### src/rtl/alu_pg_pipe.sv
// Two-stage pipelined 74181-style ALU: stage 1 registers per-bit P/G,
// stage 2 resolves carries by group lookahead and registers result and flags.
module alu_pg_pipe #(
    parameter int unsigned WIDTH = 16,
    parameter int unsigned GROUP = 4
) (
    input  logic             clk,
    input  logic             rst,
    input  logic             in_valid,
    output logic             in_ready,
    input  logic [WIDTH-1:0] in_a,
    input  logic [WIDTH-1:0] in_b,
    input  logic [3:0]       in_s,
    input  logic             in_m,
    input  logic             in_cin,
    input  logic             in_chain,
    output logic             out_valid,
    input  logic             out_ready,
    output logic [WIDTH-1:0] out_f,
    output logic             out_cout,
    output logic             out_ovf,
    output logic             out_aeqb,
    output logic             out_gp,
    output logic             out_gg
);

    localparam int unsigned NGRP = WIDTH / GROUP;

    // Stage 1 state
    logic             s1_valid_q, s1_valid_d;
    logic [WIDTH-1:0] p_q, p_d;
    logic [WIDTH-1:0] g_q, g_d;
    logic             m_q, m_d;
    logic             cin_q, cin_d;
    logic             chain_q, chain_d;

    // Stage 2 / output state
    logic             out_valid_q, out_valid_d;
    logic [WIDTH-1:0] f_q, f_d;
    logic             cout_q, cout_d;
    logic             ovf_q, ovf_d;
    logic             aeqb_q, aeqb_d;
    logic             gp_q, gp_d;
    logic             gg_q, gg_d;
    logic             chain_c_q, chain_c_d;

    logic             in_fire;
    logic             s2_load;

    // Stage 2 combinational results
    logic [WIDTH-1:0] gen_w, prop_w;
    logic [WIDTH:0]   c;
    logic [WIDTH-1:0] f_c;
    logic             cin_eff;
    logic             grp_gen, grp_prop;
    logic             gg_acc, gp_acc;

    assign s2_load  = s1_valid_q & (~out_valid_q | out_ready);
    assign in_ready = ~s1_valid_q | s2_load;
    assign in_fire  = in_valid & in_ready;

    // Stage 1: per-bit select-function propagate/generate
    always_comb begin
        s1_valid_d = s1_valid_q;
        p_d        = p_q;
        g_d        = g_q;
        m_d        = m_q;
        cin_d      = cin_q;
        chain_d    = chain_q;
        if (s2_load) begin
            s1_valid_d = 1'b0;
        end
        if (in_fire) begin
            s1_valid_d = 1'b1;
            p_d        = ~(in_a | (in_b & {WIDTH{in_s[0]}}) | (~in_b & {WIDTH{in_s[1]}}));
            g_d        = ~((in_a & ~in_b & {WIDTH{in_s[2]}}) | (in_a & in_b & {WIDTH{in_s[3]}}));
            m_d        = in_m;
            cin_d      = in_cin;
            chain_d    = in_chain;
        end
    end

    // Stage 2: group lookahead inside each block, ripple between blocks
    always_comb begin
        gen_w    = ~g_q;
        prop_w   = ~p_q;
        cin_eff  = chain_q ? chain_c_q : cin_q;
        c        = '0;
        c[0]     = cin_eff;
        grp_gen  = 1'b0;
        grp_prop = 1'b1;
        gg_acc   = 1'b0;
        gp_acc   = 1'b1;
        for (int unsigned grp = 0; grp < NGRP; grp++) begin
            grp_gen  = 1'b0;
            grp_prop = 1'b1;
            for (int unsigned k = 0; k < GROUP; k++) begin
                if (k != 0) begin
                    c[grp*GROUP + k] = grp_gen | (grp_prop & c[grp*GROUP]);
                end
                grp_gen  = gen_w[grp*GROUP + k] | (prop_w[grp*GROUP + k] & grp_gen);
                grp_prop = grp_prop & prop_w[grp*GROUP + k];
            end
            c[grp*GROUP + GROUP] = grp_gen | (grp_prop & c[grp*GROUP]);
            gg_acc = grp_gen | (grp_prop & gg_acc);
            gp_acc = gp_acc & grp_prop;
        end
        f_c = p_q ^ g_q ^ ({WIDTH{~m_q}} & c[WIDTH-1:0]);
    end

    // Output register and chain carry update
    always_comb begin
        out_valid_d = out_valid_q;
        f_d         = f_q;
        cout_d      = cout_q;
        ovf_d       = ovf_q;
        aeqb_d      = aeqb_q;
        gp_d        = gp_q;
        gg_d        = gg_q;
        chain_c_d   = chain_c_q;
        if (s2_load) begin
            out_valid_d = 1'b1;
            f_d         = f_c;
            cout_d      = ~m_q & c[WIDTH];
            ovf_d       = ~m_q & (c[WIDTH] ^ c[WIDTH-1]);
            aeqb_d      = &f_c;
            gp_d        = gp_acc;
            gg_d        = gg_acc;
            chain_c_d   = ~m_q & c[WIDTH];
        end else if (out_ready) begin
            out_valid_d = 1'b0;
        end
    end

    always_ff @(posedge clk or posedge rst) begin
        if (rst) begin
            s1_valid_q  <= 1'b0;
            p_q         <= '0;
            g_q         <= '0;
            m_q         <= 1'b0;
            cin_q       <= 1'b0;
            chain_q     <= 1'b0;
            out_valid_q <= 1'b0;
            f_q         <= '0;
            cout_q      <= 1'b0;
            ovf_q       <= 1'b0;
            aeqb_q      <= 1'b0;
            gp_q        <= 1'b0;
            gg_q        <= 1'b0;
            chain_c_q   <= 1'b0;
        end else begin
            s1_valid_q  <= s1_valid_d;
            p_q         <= p_d;
            g_q         <= g_d;
            m_q         <= m_d;
            cin_q       <= cin_d;
            chain_q     <= chain_d;
            out_valid_q <= out_valid_d;
            f_q         <= f_d;
            cout_q      <= cout_d;
            ovf_q       <= ovf_d;
            aeqb_q      <= aeqb_d;
            gp_q        <= gp_d;
            gg_q        <= gg_d;
            chain_c_q   <= chain_c_d;
        end
    end

    assign out_valid = out_valid_q;
    assign out_f     = f_q;
    assign out_cout  = cout_q;
    assign out_ovf   = ovf_q;
    assign out_aeqb  = aeqb_q;
    assign out_gp    = gp_q;
    assign out_gg    = gg_q;

endmodule

### config.mk
export PLATFORM = ihp-sg13g2
export DESIGN_NAME = alu_pg_pipe
export DESIGN_NICKNAME = d
export VERILOG_FILES = /design/src/rtl/alu_pg_pipe.sv
export SDC_FILE = /design/constraint.sdc
export NUM_CORES = 1
export LEC_CHECK = 0
export ABC_CLOCK_PERIOD_IN_PS = 1600
export BUFFER_PORTS_ARGS = -buffer_cell sg13g2_buf_4
export CAP_MARGIN = 25
export CORE_UTILIZATION = 25
export CTS_CLUSTER_SIZE = 5
export DETAILED_ROUTE_END_ITERATION = 8
export PLACE_DENSITY = 0.41
export SETUP_SLACK_MARGIN = 0.15
export SLEW_MARGIN = 20
export SYNTH_ARGS = -nofsm -noshare
export SYNTH_HDL_FRONTEND = slang
export SYNTH_SLANG_ARGS = --single-unit
export TNS_END_PERCENT = 30
### constraint.sdc
create_clock -name clk -period 1.6 [get_ports clk]
set_clock_uncertainty 0.2 [all_clocks]
set_input_delay 0.32 -clock clk [delete_from_list [all_inputs] [get_ports clk]]
set_output_delay 0.32 -clock clk [all_outputs]
set_load 0.1 [all_outputs]
### ihp-sg13g2_excerpts/config.mk
# From ihp-sg13g2/config.mk (excerpt)
# A value set with ?= is a default, which the design's own settings replace.
export DONT_USE_CELLS += \
sg13g2_lgcp_1 \
sg13g2_sighold \
sg13g2_slgcp_1 \
sg13g2_dfrbp_2
export IO_PLACER_V ?= Metal2
export IO_PLACER_H ?= Metal3
export CORE_MARGIN ?= 17.5
export PLACE_DENSITY ?= 0.65
export MIN_ROUTING_LAYER    ?= Metal2
export MAX_ROUTING_LAYER    ?= Metal5
### ihp-sg13g2_excerpts/tech.lef
# From ihp-sg13g2/lef/sg13g2_tech.lef (excerpt)
LAYER Metal2
  TYPE ROUTING ;
  DIRECTION VERTICAL ;
  PITCH 0.48 ;
  WIDTH 0.20 ;
END Metal2
LAYER Metal3
  TYPE ROUTING ;
  DIRECTION HORIZONTAL ;
  PITCH 0.42 ;
  WIDTH 0.20 ;
END Metal3
LAYER Metal4
  TYPE ROUTING ;
  DIRECTION VERTICAL ;
  PITCH 0.48 ;
  WIDTH 0.20 ;
END Metal4
LAYER Metal5
  TYPE ROUTING ;
  DIRECTION HORIZONTAL ;
  PITCH 0.42 ;
  WIDTH 0.20 ;
END Metal5
# From ihp-sg13g2/lef/sg13g2_stdcell.lef (excerpt)
SITE CoreSite
  CLASS CORE ;
  SIZE 0.48 BY 3.78 ;
END CoreSite
### ihp-sg13g2_excerpts/setRC.tcl
# From ihp-sg13g2/setRC.tcl (excerpt)
# Resistance in kohm and capacitance in pF, per um of wire. Final timing uses extracted values instead.
set_layer_rc -layer Metal2 -resistance 2.53519E-03 -capacitance 1.69121E-04
set_layer_rc -layer Metal3 -resistance 1.54329E-03 -capacitance 1.82832E-04
set_layer_rc -layer Metal4 -resistance 6.31424E-04 -capacitance 1.66454E-04
set_layer_rc -layer Metal5 -resistance 6.84051E-04 -capacitance 8.57431E-05
set_wire_rc -signal -resistance 2.07259E-03 -capacitance 1.73072E-04
set_wire_rc -clock -resistance 2.48603E-03 -capacitance 1.44812E-04
### ihp-sg13g2_excerpts/cells.lib
/* Excerpt of the cell library that the flow read, with its values unchanged. It holds, for a
   selection of cell families, the type with the most instances after synthesis of the first run. It
   also covers part of the worst setup path after layout of the first run. Some of that path's arcs
   have their delay table, in full. Further tables are examples, with their first few index points
   only. Other cells, attributes and tables are omitted. */
/* ihp-sg13g2/lib/sg13g2_stdcell_typ_1p20V_25C.lib */
library (sg13g2_stdcell_typ_1p20V_25C) {
  delay_model : table_lookup;
  capacitive_load_unit (1,pf);
  leakage_power_unit : "1pW";
  time_unit : "1ns";
  voltage_unit : "1V";
  nom_temperature : 25;
  nom_voltage : 1.2;
  operating_conditions (sg13g2_stdcell_typ_1p20V_25C) {
    process : 1;
    temperature : 25;
    voltage : 1.2;
  }
  power_lut_template (POWER_7x7ds1) {
    variable_1 : input_transition_time;
    variable_2 : total_output_net_capacitance;
  }
  lu_table_template (TIMING_DELAY_7x7ds1) {
    variable_1 : input_net_transition;
    variable_2 : total_output_net_capacitance;
  }
  power_lut_template (passive_POWER_7x1ds1) {
    variable_1 : input_transition_time;
  }
  cell (sg13g2_a21o_1) {
    area : 12.7008;
    cell_leakage_power : 158.296;
    pin (X) {
      direction : "output";
      function : "((A1*A2)+B1)";
    }
    pin (A1) {
      direction : "input";
      capacitance : 0.00271758;
    }
    pin (A2) {
      direction : "input";
      capacitance : 0.00280734;
    }
    pin (B1) {
      direction : "input";
      capacitance : 0.00263163;
    }
  }
  cell (sg13g2_and3_1) {
    area : 12.7008;
    pin (X) {
      direction : "output";
      function : "(A*B*C)";
      timing () {
        related_pin : "B";
        timing_sense : positive_unate;
        timing_type : combinational;
        cell_rise (TIMING_DELAY_7x7ds1) {
          index_1 ("0.0186, 0.0966, 0.174, 0.3294, 0.6408, 1.263, 2.5074");
          index_2 ("0.001, 0.0234, 0.039, 0.0648, 0.108, 0.18, 0.3");
          values ( \
            "0.0991048, 0.174572, 0.218677, 0.290269, 0.409874, 0.608918, 0.940411", \
            "0.129781, 0.205969, 0.250111, 0.321909, 0.441341, 0.640349, 0.971786", \
            "0.152556, 0.230409, 0.27465, 0.346648, 0.466386, 0.665333, 0.997062", \
            "0.186527, 0.267492, 0.311633, 0.383739, 0.503387, 0.701837, 1.03332", \
            "0.234867, 0.322889, 0.367178, 0.438386, 0.558913, 0.758174, 1.09012", \
            "0.300565, 0.402416, 0.448567, 0.520572, 0.640538, 0.838875, 1.17102", \
            "0.391261, 0.51569, 0.567002, 0.641074, 0.761564, 0.960369, 1.2917" \
          );
        }
      }
    }
    pin (A) {
      direction : "input";
      capacitance : 0.00253572;
    }
    pin (B) {
      direction : "input";
      capacitance : 0.00251441;
    }
    pin (C) {
      direction : "input";
      capacitance : 0.00252248;
    }
  }
  cell (sg13g2_dfrbpq_1) {
    area : 48.9888;
    cell_leakage_power : 510.516;
    pin (Q) {
      direction : "output";
      function : "IQ";
      timing () {
        related_pin : "CLK";
        timing_sense : non_unate;
        timing_type : rising_edge;
        cell_rise (TIMING_DELAY_7x7ds1) {
          index_1 ("0.0186, 0.0966, 0.174, 0.3294, 0.6408, 1.263, 2.5074");
          index_2 ("0.001, 0.0234, 0.039, 0.0648, 0.108, 0.18, 0.3");
          values ( \
            "0.156312, 0.221556, 0.264872, 0.336742, 0.456284, 0.655461, 0.98727", \
            "0.193883, 0.259702, 0.303134, 0.374646, 0.494267, 0.693571, 1.02603", \
            "0.219552, 0.28525, 0.328671, 0.400172, 0.519756, 0.718981, 1.05283", \
            "0.258003, 0.323679, 0.367198, 0.438686, 0.558207, 0.75734, 1.0894", \
            "0.313349, 0.378983, 0.422406, 0.494019, 0.613563, 0.812697, 1.14462", \
            "0.389671, 0.455303, 0.498808, 0.570266, 0.689911, 0.889149, 1.22102", \
            "0.492522, 0.55849, 0.601935, 0.673454, 0.793027, 0.992345, 1.32417" \
          );
        }
      }
    }
    pin (CLK) {
      direction : "input";
      capacitance : 0.00276968;
      internal_power () {
        rise_power (passive_POWER_7x1ds1) {
          index_1 ("0.0186, 0.0966");
          values ( \
            "0.0110468, 0.0106605" \
          );
        }
      }
    }
    pin (D) {
      direction : "input";
      capacitance : 0.00141962;
    }
    pin (RESET_B) {
      direction : "input";
      capacitance : 0.00508666;
    }
    ff (IQ,IQN) {
      clear : "RESET_B'";
      clocked_on : "CLK";
      next_state : "D";
    }
  }
  cell (sg13g2_mux2_1) {
    area : 18.144;
    cell_leakage_power : 246.339;
    pin (X) {
      direction : "output";
      function : "(!S*A0)+(S*A1)";
      internal_power () {
        related_pin : "S";
        rise_power (POWER_7x7ds1) {
          index_1 ("0.0186, 0.0966, 0.174");
          index_2 ("0.001, 0.0234");
          values ( \
            "0.00907677, 0.00945737", \
            "0.00898543, 0.00934673", \
            "0.00895423, 0.00924473" \
          );
        }
      }
    }
    pin (A0) {
      direction : "input";
      capacitance : 0.00278055;
    }
    pin (A1) {
      direction : "input";
      capacitance : 0.00288461;
    }
    pin (S) {
      direction : "input";
      capacitance : 0.00505031;
    }
  }
  cell (sg13g2_o21ai_1) {
    area : 9.072;
    cell_leakage_power : 126.64;
    pin (Y) {
      direction : "output";
      function : "!((A1+A2)*B1)";
    }
    pin (A1) {
      direction : "input";
      capacitance : 0.00337155;
    }
    pin (A2) {
      direction : "input";
      capacitance : 0.0033406;
    }
    pin (B1) {
      direction : "input";
      capacitance : 0.00320963;
    }
  }
}
# After elaboration in Yosys (flattened, before gate mapping)
# Cells that the tools add are included.
# word_totals
out_inout_bits	23
inputBits	43
ff_bits	58
wordCells	125
# op_classes
n_mux	5
n_reduce_logical	3
bitwise_logic	104
# ops
operator	count
$and A16 B16 Y16	7
$not A16 Y16	5
$and A1 B1 Y1	50
$or A16 B16 Y16	3
$or A1 B1 Y1	33
$xor A16 B16 Y16	2
$reduce_and A16 Y1	1
$mux W1	5
$reduce_bool A2 Y1	2
$not A1 Y1	3
$xor A1 B1 Y1	1

# Depth between registers and ports, before layout
# Gate-level depths: netlist of the first run.
# depth
word_depth	17
depth_mapped	10
mapped_depth_nobuf	8

# Worst setup path after synthesis of the first run
# OpenSTA, ideal clock, no wires.
# synth_path
kind	reg2reg
start	register out_valid_q, in the netlist out_valid
end	register p_q[13]
stages_incl_launch_ff	7
setup_slack_ps	-495
setup_time_ps	117
required_ps	1283
path_buffers	2
synth_period_minus_slack_ps	2095
arrival_ps	1778
cell_sequence	dfrbpq_1 > nor2b_1 > nand2_1 > nand2_1 > buf_1 > buf_1 > a21o_1
# synth_via
elab_chain_cells	5
# synth_lines
item	line_no	text
start, declared	38	logic out_valid_q, out_valid_d;
start signal, assigned	158	out_valid_q <= out_valid_d;
$not A1 Y1	58	assign s2_load = s1_valid_q & (~out_valid_q | out_ready);
$or A1 B1 Y1	58	
$and A1 B1 Y1	58	
$or A1 B1 Y1	59	assign in_ready = ~s1_valid_q | s2_load;
net in_ready	10	output logic in_ready,
$and A1 B1 Y1	60	assign in_fire = in_valid & in_ready;
end signal, assigned	153	p_q <= p_d;
end, declared	31	logic [WIDTH-1:0] p_q, p_d;
# The timed path passes the listed nets, and every way through them passes these cells.
# A chain may end at the register's enable or synchronous reset.

# Worst setup path in the final report of the first run
# layout_path
start	register chain_q
end	register aeqb_q, in the netlist out_aeqb
# layout_via
elab_chain_cells	12
elab_cells_between_ends	34
classes_between	mux: 1; bitwise: 32; reduce/logical: 1
# layout_lines
item	line_no	text
start, declared	35	logic chain_q, chain_d;
start signal, assigned	157	chain_q <= chain_d;
$mux W1 *	87	cin_eff = chain_q ? chain_c_q : cin_q;
$and A1 B1 Y1	104	c[grp*GROUP + GROUP] = grp_gen | (grp_prop & c[grp*GROUP]);
$or A1 B1 Y1	104	
$and A1 B1 Y1	104	
$or A1 B1 Y1	104	
$and A1 B1 Y1	104	
$or A1 B1 Y1	104	
$and A1 B1 Y1	99	c[grp*GROUP + k] = grp_gen | (grp_prop & c[grp*GROUP]);
$or A1 B1 Y1	99	
$and A16 B16 Y16 *	108	f_c = p_q ^ g_q ^ ({WIDTH{~m_q}} & c[WIDTH-1:0]);
$xor A16 B16 Y16 *	108	
$reduce_and A16 Y1 *	126	aeqb_d = &f_c;
end signal, assigned	162	aeqb_q <= aeqb_d;
end, declared	42	logic aeqb_q, aeqb_d;
# Every way passes the cells marked *; elsewhere a longest branch is shown, timed or not.

# Cells and area after synthesis of the first run, for the excerpt's cell types
# synth_cells_by_type
cell	count	area_um2
dfrbpq_1	58	2841.4
mux2_1	43	780.2
a21o_1	37	469.9
o21ai_1	31	281.2
and3_1	2	25.4
types not in the excerpt (30)	230	2356.8
total	401	6754.9

# Cell delays on the worst setup path of the routed design of the first run
# Loads are pin plus wire capacitance. Wire resistance can move a delay away from a plain table lookup.
# layout_path_start
kind	reg2reg
launch_clk_at_ns	0.2919
# layout_path_arcs
cell	arc	edge_in_out	input_wire_delay_ns	in_slew_ns	fanout	load_cap_pF	cell_delay_ns
dfrbpq_1	CLK to Q	rise to rise	0.0000	0.0270	2	0.0096	0.1854
mux2_2	S to X	rise to fall	0.0001	0.0486	2	0.0200	0.2052
a221oi_1	B1 to Y	fall to rise	0.0006	0.0608	3	0.0131	0.2195
buf_2	A to X	rise to rise	0.0001	0.2230	4	0.0148	0.1511
nand3b_1	A_N to Y	rise to rise	0.0001	0.0478	2	0.0074	0.0858
and3_1	B to X	rise to rise	0.0001	0.0583	2	0.0084	0.1399
o21ai_1	A2 to Y	rise to fall	0.0001	0.0515	1	0.0132	0.1029
nor4_2	C to Y	fall to rise	0.0003	0.0987	1	0.0050	0.1401
nand4_1	A to Y	rise to fall	0.0000	0.1185	1	0.0038	0.1120
o21ai_1	A1 to Y	fall to rise	0.0000	0.0938	1	0.0022	0.1027
# layout_capture
arrival_ns	1.7381
required_ns	1.5644
setup_slack_ns	-0.1737

==> metrics.cfg, run 1 <==
[status]
outcome = finished with violations
violations = max-fanout violations, negative setup slack

[power]
clkPwrFrac_pct = 31.8
power_mw = 6.81
seq_power_share_pct = 36.8
swShare_pct = 30.3
leakage_nw = 1150
ir_worst_vdd_mv = 8.00
combPwrFrac_pct = 31.4
p_int_mw = 4.74
switchingPower_mw = 2.07
p_per_area_mw_per_mm2 = 733

[floorplan]
io_pins = 66
coreArea_mm2 = 0.0266
dieArea_mm2 = 0.0398
tap_cells = 0
num_rows = 43
fp.dieH_um = 199
die_x_um = 199
start_util_pct = 25.4

[cts]
clk_latency_ns = 0.29
cts_root_buffer = buf_8
clock-sinks = 58
cts_buffers = 17
cts_max_level = 4
cts_tree = built
cts_max_path_buffers = 2
cts.clk_slew.worst_paths_ns = 0.03

[detailed_routing]
wl_mm = 15.4
drt-vias-per-instance = 5.84
antenna_left = 0
vias = 3435
wl_metal3_mm = 8.02
wl_metal2_mm = 7.27
drtPass1Iterations = 4
drt_iter0_drc = 163
drc = 0
wire_per_inst_um = 26.2
dr_wl_metal4_um = 138

[worst_hold_path]
hp-class = in -> reg

[sta]
finalCritPeriodShare_pct = 111
drv_fanout = 1
fin_ws_ns = -0.174
drv_slew = 0
finalHoldViolations = 0
worst_slew_pin_slew_ns = 0.264
rsz0062_at_grt = yes
relSlewSlack_pct = 89.5
fin_crit_ns = 1.77
fmax_mhz = 564
whs_ns = 0.0236
setup_violations = 6
tns_ns = -0.723

[global_routing]
grt_pass1_wl_mm = 24.5
grt.total_usage_pct = 5.49
grt_pass1_vias = 3692
grt_max_degree = 17
grt_antenna_before_repair = 0
grt_overflow = 0

[setup_path]
cp_cell_sequence = mux2_2 -> a221oi_1 -> buf_2 -> nand3b_1 -> and3_1 -> o21ai_1 -> nor4_2 -> nand4_1 -> o21ai_1
cp_slowest_cell = a221oi_1
worst_path_most_repeated_cell = o21ai_1
end_kind = flip-flop
required_ns = 1.56
arrival_ns = 1.74
path_max_fanout = 4
worstSetupPathType = reg -> reg
max_stage_delay_ns = 0.22
cp-start-kind = flip-flop

[synth]
post_synth.cell_area_avg_um2 = 16.8
synth-main-ff-cell = dfrbpq_1
ys_types = 35
synth-seq-cells = 58
yosys_warnings = 1
ys_seq_area_share_pct = 42.1
syn-num-nets = 444
syn_inst = 401
synth_area_mm2 = 0.00676

[layout]
drive_gt1_share_pct = 22.4
nNetsFinal = 618
design_area_mm2 = 0.00929
diodes = 0
seq_area_mm2 = 0.00285
final_common_cell = buf_1
final_core_util_pct = 34.9
final_cells = 588
fillCellCount = 1744
multiInputGateArea_mm2 = 0.00348
final_cell_mix = buf_1 (109), buf_4 (68), dfrbpq_1 (54)
syn2layout_area_growth_pct = 37.6

[placed_design]
dp_cells = 549
port_buffers = 65
gp_congestion = 0.510
dp_slack_ns = -0.226
dpl_cell_area_mm2 = 0.00828
place_hpwl_mm = 12.6

[flow_run]
cap_viol_max_count = 0

## metal layers
metal | vias to the layer above | part of all wire [%] | global-route usage, %
Metal5 | - | 0 | 0
Metal4 | 0 | 0.89 | 0
Metal3 | 32 | 52 | 10.1
Metal2 | 1581 | 47 | 12.0
Metal1 | 1822 | - | -
## kinds of logic after synthesis
logic type / count (synthesis) / share of synthesized area (%)
DFF: 58 / 42.1
muxes: 43 / 11.5
and+or+nand+nor: 106 / 14.7
buffers and inverters: 52 / 7.52
xor gates and xnor gates: 28 / 6.02
AOI/OAI and AO/OA: 114 / 18.2
## repair_timing
action / in CTS / in global routing
setup endpoints to repair: 14 / 20
hold endpoints to repair: 1 / 1
pin swaps: 19 / 14
gates resized for setup: 10 / 11
hold buffers: 1 / 1
setup buffers: 3 / 2
## synth_stat cells, drive strengths merged, types with 6 or more instances
cell type,n,area [um^2]
buf,36,421
nor3,29,263
mux2,43,780
o21ai,31,281
a21o,37,470
xor2,6,87.1
a221oi,9,131
nor2,13,98.0
a21oi,35,323
dfrbpq,58,2840
nand2,25,185
xnor2,22,319
inv,16,87.1
and2,6,56.2
## worst paths after layout
kind	from	endpoint	slack [ns]	cells after the start
worst max-delay path	chain_q$_DFFE_PP0P_	out_aeqb$_DFFE_PP0P_	-0.17	9
worst min-delay path	in_chain	chain_q$_DFFE_PP0P_	0.02	2
worst max register to register	chain_q$_DFFE_PP0P_	out_aeqb$_DFFE_PP0P_	-0.17	9
worst min register to register	out_f[1]$_DFFE_PP0P_	out_f[1]$_DFFE_PP0P_	0.09	2
max in group asynchronous	rst	p_q[4]$_DFFE_PP0P_	0.67	4
min in group asynchronous	rst	out_f[3]$_DFFE_PP0P_	0.33	3
## power groups by stage
stage	sequential, mW	clock (mW)	combinational [mW]
floorplan	3.15	0	0.818
global placement	2.52	0	2.11
detailed placement	2.53	0	2.11
CTS	2.52	2.20	2.14
global route	2.55	2.28	2.31
finish	2.50	2.17	2.14
## worst max-delay path: cells and delay by family, from the launching register on
family	cells	cell delay [ns]
AOI/OAI and AO/OA	3	0.42
muxes	1	0.21
DFF	1	0.19
buffers and inverters	1	0.15
and+or+nand+nor	4	0.48
## cell type report
class | instances | share of cell area [%]
clock inverter | 6 | 0.351
sequential | 58 | 30.7
multi-input combinational | 291 | 37.5
timing repair buffer | 191 | 21.8
inverter | 16 | 0.957
clock buffer | 26 | 8.77
## state kept, by name, summed over array words and instances, names as in the netlist
name and cells:
out_ovf 1, g_q 16, out_f 16, cin_q 1, s1_valid_q 1, p_q 16
out_gp 1, chain_q 1, m_q 1, out_valid 1, out_aeqb 1, chain_c_q 1
out_gg 1
Power figures use the tool's default switching activity.
==> run 2: changes to the inputs <==
CORE_MARGIN = 20   (was unset)
==> run 2 against run 1 <==
Effect of this change: the run still ends with max-fanout violations, negative setup slack unresolved; die area rose by 5.1%; clock power shrank 5%; register-to-register slack improved by 0.02 ns; largest cell class unchanged; clock-buffer cell count shrank 9; maximum frequency increased by 1.3%.
==> metrics.cfg, run 2 (synthesis results as in run 1) <==
[detailed_routing]
drt-vias-per-instance = 5.75  ; -1.5%
wl_mm = 15.8  ; +2.2%
drc = 0  ; unchanged
drtPass1Iterations = 4  ; unchanged
vias = 3406  ; -0.84%
wire_per_inst_um = 26.6  ; +1.5%
drt_iter0_drc = 87  ; -47%
antenna_left = 0  ; unchanged

[setup_path]
end_kind = flip-flop
reg2reg_depth = 10  ; +1
arrival_ns = 1.72  ; -0.02 ns
cp_cell_sequence = mux2_2 -> a221oi_1 -> buf_2 -> buf_2 -> or4_1 -> a221oi_1 -> nand4_1 -> nor4_2 -> nand4_1 -> o21ai_1
required_ns = 1.57  ; about the same
max_stage_delay_ns = 0.18  ; -0.04 ns
crit_path_start = chain_q$_DFFE_PP0P_
timing.rr.start = chain_q$_DFFE_PP0P_
cp-start-kind = flip-flop
cp_slowest_cell = dfrbpq_2
worstSetupPathType = reg -> reg
path_max_fanout = 4  ; unchanged

[power]
clkPwrFrac_pct = 30.6  ; -1.2 points
seq_power_share_pct = 37.0  ; +0.2 points
p_per_area_mw_per_mm2 = 724  ; -1.3%
ir_worst_vdd_mv = 10.0  ; +25%
power_mw = 6.74  ; -0.99%
swShare_pct = 30.2  ; -0.095 points
combPwrFrac_pct = 32.3  ; +0.9 points
p_int_mw = 4.70  ; -0.86%
leakage_nw = 1110  ; -3.2%
switchingPower_mw = 2.04  ; -1.3%

[sta]
finalCritPeriodShare_pct = 109  ; -1.4 points
drv_fanout = 1  ; unchanged
rsz0062_at_grt = yes
drv_slew = 0  ; unchanged
fin_ws_ns = -0.151  ; +0.0223 ns
setup_violations = 7  ; +1
relSlewSlack_pct = 90.6  ; +1.1 points
fmax_mhz = 571  ; +1.3%
tns_ns = -0.617  ; +0.106 ns
worst_slew_pin_slew_ns = 0.236  ; -0.0283 ns
finalHoldViolations = 0  ; unchanged
fin_crit_ns = 1.75  ; -0.0223 ns

[placed_design]
gp_congestion = 0.519  ; +1.7%
port_buffers = 65  ; unchanged
dpl_cell_area_mm2 = 0.00825  ; -0.35%
place_hpwl_mm = 12.9  ; +2.2%
dp_slack_ns = -0.244  ; -0.0187 ns

[cts]
clock-sinks = 58  ; unchanged
cts_root_buffer = buf_8
cts_max_path_buffers = 2  ; unchanged
cts_max_level = 4  ; unchanged
cts_buffers = 17  ; unchanged
clk_latency_ns = 0.29  ; about the same
cts_tree = built
cts.clk_slew.worst_paths_ns = 0.03  ; about the same

[floorplan]
tap_cells = 0  ; unchanged
fp.dieH_um = 204  ; +2.5%
num_rows = 42  ; -2.3%
io_pins = 66  ; unchanged
start_util_pct = 25.9  ; +0.53 points
die_x_um = 204  ; +2.5%
dieArea_mm2 = 0.0418  ; +5.1%
coreArea_mm2 = 0.0261  ; -2.0%

[layout]
diodes = 0  ; unchanged
drive_gt1_share_pct = 23.1  ; +0.69 points
fillCellCount = 1711  ; -1.9%
final_cell_mix = buf_1 (110), buf_4 (67), dfrbpq_1 (53)
design_area_mm2 = 0.00932  ; +0.27%
final_common_cell = buf_1
final_core_util_pct = 35.7  ; +0.82 points
syn2layout_area_growth_pct = 37.9
nNetsFinal = 631  ; +2.1%

[global_routing]
grt_overflow = 0  ; unchanged
grt_max_degree = 17  ; unchanged
grt_pass1_wl_mm = 24.9  ; +1.8%
grt_antenna_before_repair = 0  ; unchanged
grt.total_usage_pct = 5.29  ; -0.21 points
grt_pass1_vias = 3797  ; +2.8%

[status]
violations = max-fanout violations, negative setup slack
outcome = finished with violations

[worst_hold_path]
min-delay-start = in_cin
hp-class = in -> reg
hold_depth = 2  ; unchanged

[flow_run]
cap_viol_max_count = 0  ; unchanged

run 2: power groups by stage:
stage,combinational [mW],sequential [mW],clock (mW)
finish,2.18,2.50,2.06
global route,2.35,2.53,2.18
CTS,2.14,2.51,2.10
detailed placement,2.12,2.52,0
global placement,2.12,2.52,0
floorplan,0.818,3.15,0
run 2: final timing paths:
path	slack [ns]	to
worst max-delay path	-0.15	out_aeqb$_DFFE_PP0P_
worst min-delay path	0.03	cin_q$_DFFE_PP0P_
worst max register to register	-0.15	out_aeqb$_DFFE_PP0P_
worst min register to register	0.08	out_f[9]$_DFFE_PP0P_
max in group asynchronous	0.69	g_q[1]$_DFFE_PP0P_
min in group asynchronous	0.14	p_q[15]$_DFFE_PP0P_
run 2: worst max-delay path, delay by kind of cell, from the launching register on:
kind | cells | cell delay (ns)
flops | 1 | 0.18
compound gates | 3 | 0.33
buf+inv | 2 | 0.19
mux | 1 | 0.16
simple gates | 4 | 0.57
run 2: through the flow:
stage	std cells	hold slack, ns
6_report	592	0.0307
5_1_grt	592	0.0172
4_1_cts	579	0.00476
3_5_place_dp	552	0.0801
3_3_place_gp	552	0.0798
2_1_floorplan	401	0.0894
run 2: final cells by class:
type / instances / area (um^2) / share of cell area (%)
Clock buffer: 17 / 749 / 8.04
Clock inverter: 6 / 32.7 / 0.351
Inverter: 16 / 88.9 / 0.954
Multi-Input combinational cell: 291 / 3490 / 37.5
Sequential cell: 58 / 2850 / 30.6
Timing Repair Buffer: 204 / 2100 / 22.6
run 2: per-layer routing:
layer	GRT usage (%)	vias up	wire [um]
Metal1	-	1840	-
Metal2	11.3	1538	7230
Metal3	9.85	28	8280
Metal4	0.137	0	251
Metal5	0	-	0
run 2: repair_timing:
item | 4_1_cts | 5_1_grt
hold buffers | 1 | 1
endpoints found under the hold margin | 1 | 1
pin swaps | 26 | 21
setup endpoints to repair | 16 | 30
resized for setup | 9 | 22
setup buffers | 3 | 12
==> run 3: changes to the inputs <==
BUFFER_PORTS_ARGS = -buffer_cell sg13g2_buf_2   (was -buffer_cell sg13g2_buf_4)
CAP_MARGIN = 10   (was 25)
==> run 3 against run 2 <==
Effect of this change: the run still ends with max-fanout violations, negative setup slack unresolved; combinational power is 5% lower; clock-buffer cell count is 9 higher; register-to-register slack worse by 0.10 ns; critical path type unchanged; routed wire length is 1.7% higher; critical path depth is 1 lower; sequential power hardly changed; setup slack worse by 0.10 ns.
==> metrics.cfg, run 3 (synthesis results as in run 1) <==
[status]
outcome = finished with violations
violations = max-fanout violations, negative setup slack

[cts]
cts_buffers = 17  ; unchanged
cts_tree = built
cts_max_level = 4  ; unchanged
cts.clk_slew.worst_paths_ns = 0.03  ; about the same
cts_root_buffer = buf_8
cts_max_path_buffers = 2  ; unchanged
clk_latency_ns = 0.30  ; about the same
clock-sinks = 58  ; unchanged

[sta]
setup_violations = 7  ; unchanged
worst_slew_pin_slew_ns = 0.267  ; +0.0307 ns
fin_ws_ns = -0.252  ; -0.101 ns
drv_slew = 0  ; unchanged
finalCritPeriodShare_pct = 116  ; +6.3 points
fmax_mhz = 540  ; -5.4%
relSlewSlack_pct = 89.4  ; -1.2 points
tns_ns = -0.992  ; -0.375 ns
fin_crit_ns = 1.85  ; +0.101 ns
finalHoldViolations = 0  ; unchanged
rsz0062_at_grt = yes
drv_fanout = 1  ; unchanged

[setup_path]
cp_num_buf_inv = 2  ; unchanged
cp_slowest_cell = dfrbpq_2
crit_path_start = chain_q$_DFFE_PP0P_
required_ns = 1.57  ; about the same
arrival_ns = 1.83  ; +0.11 ns
max_stage_delay_ns = 0.19  ; about the same
path_max_fanout = 3  ; -1
timing.rr.start = chain_q$_DFFE_PP0P_
worstSetupPathType = reg -> reg
cp_cell_sequence = mux2_2 -> a221oi_1 -> buf_1 -> o21ai_1 -> buf_2 -> a221oi_1 -> xnor2_1 -> nand4_1 -> o21ai_1
r2r_end = out_aeqb$_DFFE_PP0P_
critical_path.top_delay_family = compound AO/OA/AOI/OAI gates
end_kind = flip-flop
cp-start-kind = flip-flop
reg2reg_depth = 9  ; -1
r2r_slack_ns = -0.25  ; -0.10 ns

[worst_hold_path]
min_to = p_q[10]$_DFFE_PP0P_
hold_depth = 3  ; +1
hp-class = in -> reg
min-delay-start = in_a[10]

[floorplan]
fp.dieH_um = 204  ; unchanged
io_pins = 66  ; unchanged
start_util_pct = 25.9  ; unchanged
num_rows = 42  ; unchanged
die_x_um = 204  ; unchanged
dieArea_mm2 = 0.0418  ; unchanged
tap_cells = 0  ; unchanged
coreArea_mm2 = 0.0261  ; unchanged

[layout]
syn2layout_area_growth_pct = 34.9
final_core_util_pct = 35.0  ; -0.79 points
final_cell_mix = buf_1 (127), buf_2 (81), dfrbpq_1 (51)
final_common_cell = buf_1
diodes = 0  ; unchanged
drive_gt1_share_pct = 21.5  ; -1.7 points
nNetsFinal = 640  ; +1.4%
design_area_mm2 = 0.00911  ; -2.2%

[flow_run]
cap_viol_max_count = 0  ; unchanged

[detailed_routing]
top_layer = Metal4
wire_per_inst_um = 26.3  ; -1.3%
wl_metal3_mm = 8.24  ; -0.53%
dr_wl_metal4_um = 252  ; +0.40%
antenna_left = 0  ; unchanged
drt-vias-per-instance = 5.80  ; +0.87%
wl_metal2_mm = 7.54  ; +4.3%
drt_iter0_drc = 130  ; +49%
drtPass1Iterations = 4  ; unchanged
drc = 0  ; unchanged
wl_mm = 16.0  ; +1.7%
vias = 3540  ; +3.9%

[global_routing]
grt_pass1_wl_mm = 25.1  ; +1.0%
grt_overflow = 0  ; unchanged
grt.total_usage_pct = 5.30  ; +0.014 points
grt_max_degree = 17  ; unchanged
grt_pass1_vias = 3880  ; +2.2%
grt_antenna_before_repair = 0  ; unchanged

[power]
leakage_nw = 1120  ; +0.61%
ir_worst_vdd_mv = 8.42  ; -16%
p_per_area_mw_per_mm2 = 741  ; +2.4%

[placed_design]
place_hpwl_mm = 13.0  ; +0.99%
dpl_cell_area_mm2 = 0.00794  ; -3.7%
dp_slack_ns = -0.333  ; -0.0891 ns
gp_congestion = 0.523  ; +0.81%
port_buffers = 65  ; unchanged

run 3: cell types whose count changed in the layout (fill, tap and decap cells not counted), sizes merged:
| cell | delta |
|---|---|
| buf | +10 |
| dlygate4sd3 | +8 |
run 3: per-layer routing:
layer / track usage [%] / vias up
Metal5: 0 / -
Metal4: 0.0951 / 0
Metal3: 9.72 / 34
Metal2: 11.6 / 1634
Metal1: - / 1872
run 3: layout make-up:
cell class	instances	area (um^2)
clock inverters	6	32.7
inverters	16	88.9
clock buffers	26	815
flip-flops and latches	58	2850
repair buffers	213	1840
multi-input cells	291	3480
fillers	1715	17000
run 3: timing repair:
action                                  CTS  global route
endpoints found under the hold margin     1             9
hold buffers                              1             9
setup buffers                             5             6
endpoints found under the setup margin   17            18
pin swaps                                23            23
gates resized for setup                  16             3
run 3: worst reg2reg max path: cells and delay by family, from the launching register on:
| family | cells | stage delay [ns] |
|---|---|---|
| DFF | 1 | 0.19 |
| buffers and inverters | 2 | 0.25 |
| muxes | 1 | 0.19 |
| and+or+nand+nor | 1 | 0.16 |
| AOI/OAI and AO/OA | 4 | 0.54 |
| xor gates and xnor gates | 1 | 0.19 |
run 3: where the power goes:
group / switching [mW] / internal [mW] / total [mW]
registers: 0.136 / 2.36 / 2.50
clock network: 0.603 / 1.57 / 2.17
logic: 1.36 / 0.719 / 2.08
total: 2.10 / 4.65 / 6.75
run 3: worst max-delay path by stage:
stage / cells after the start / to
2_1_floorplan: 10 / out_aeqb$_DFFE_PP0P_
5_1_grt: 9 / out_aeqb$_DFFE_PP0P_
3_5_place_dp: 8 / out_aeqb$_DFFE_PP0P_
3_3_place_gp: 8 / out_aeqb$_DFFE_PP0P_
6_report: 9 / out_aeqb$_DFFE_PP0P_
4_1_cts: 9 / out_aeqb$_DFFE_PP0P_
run 3: per-stage QoR:
step                      instances  hold WS, ns  total power, mW
after global placement          557       0.0710             4.52
after global routing            610      0.00464             7.07
after floorplan                 401       0.0894             3.97
after CTS                       595      0.00668             6.77
after detailed placement        557       0.0770             4.54
final                           610       0.0297             6.75
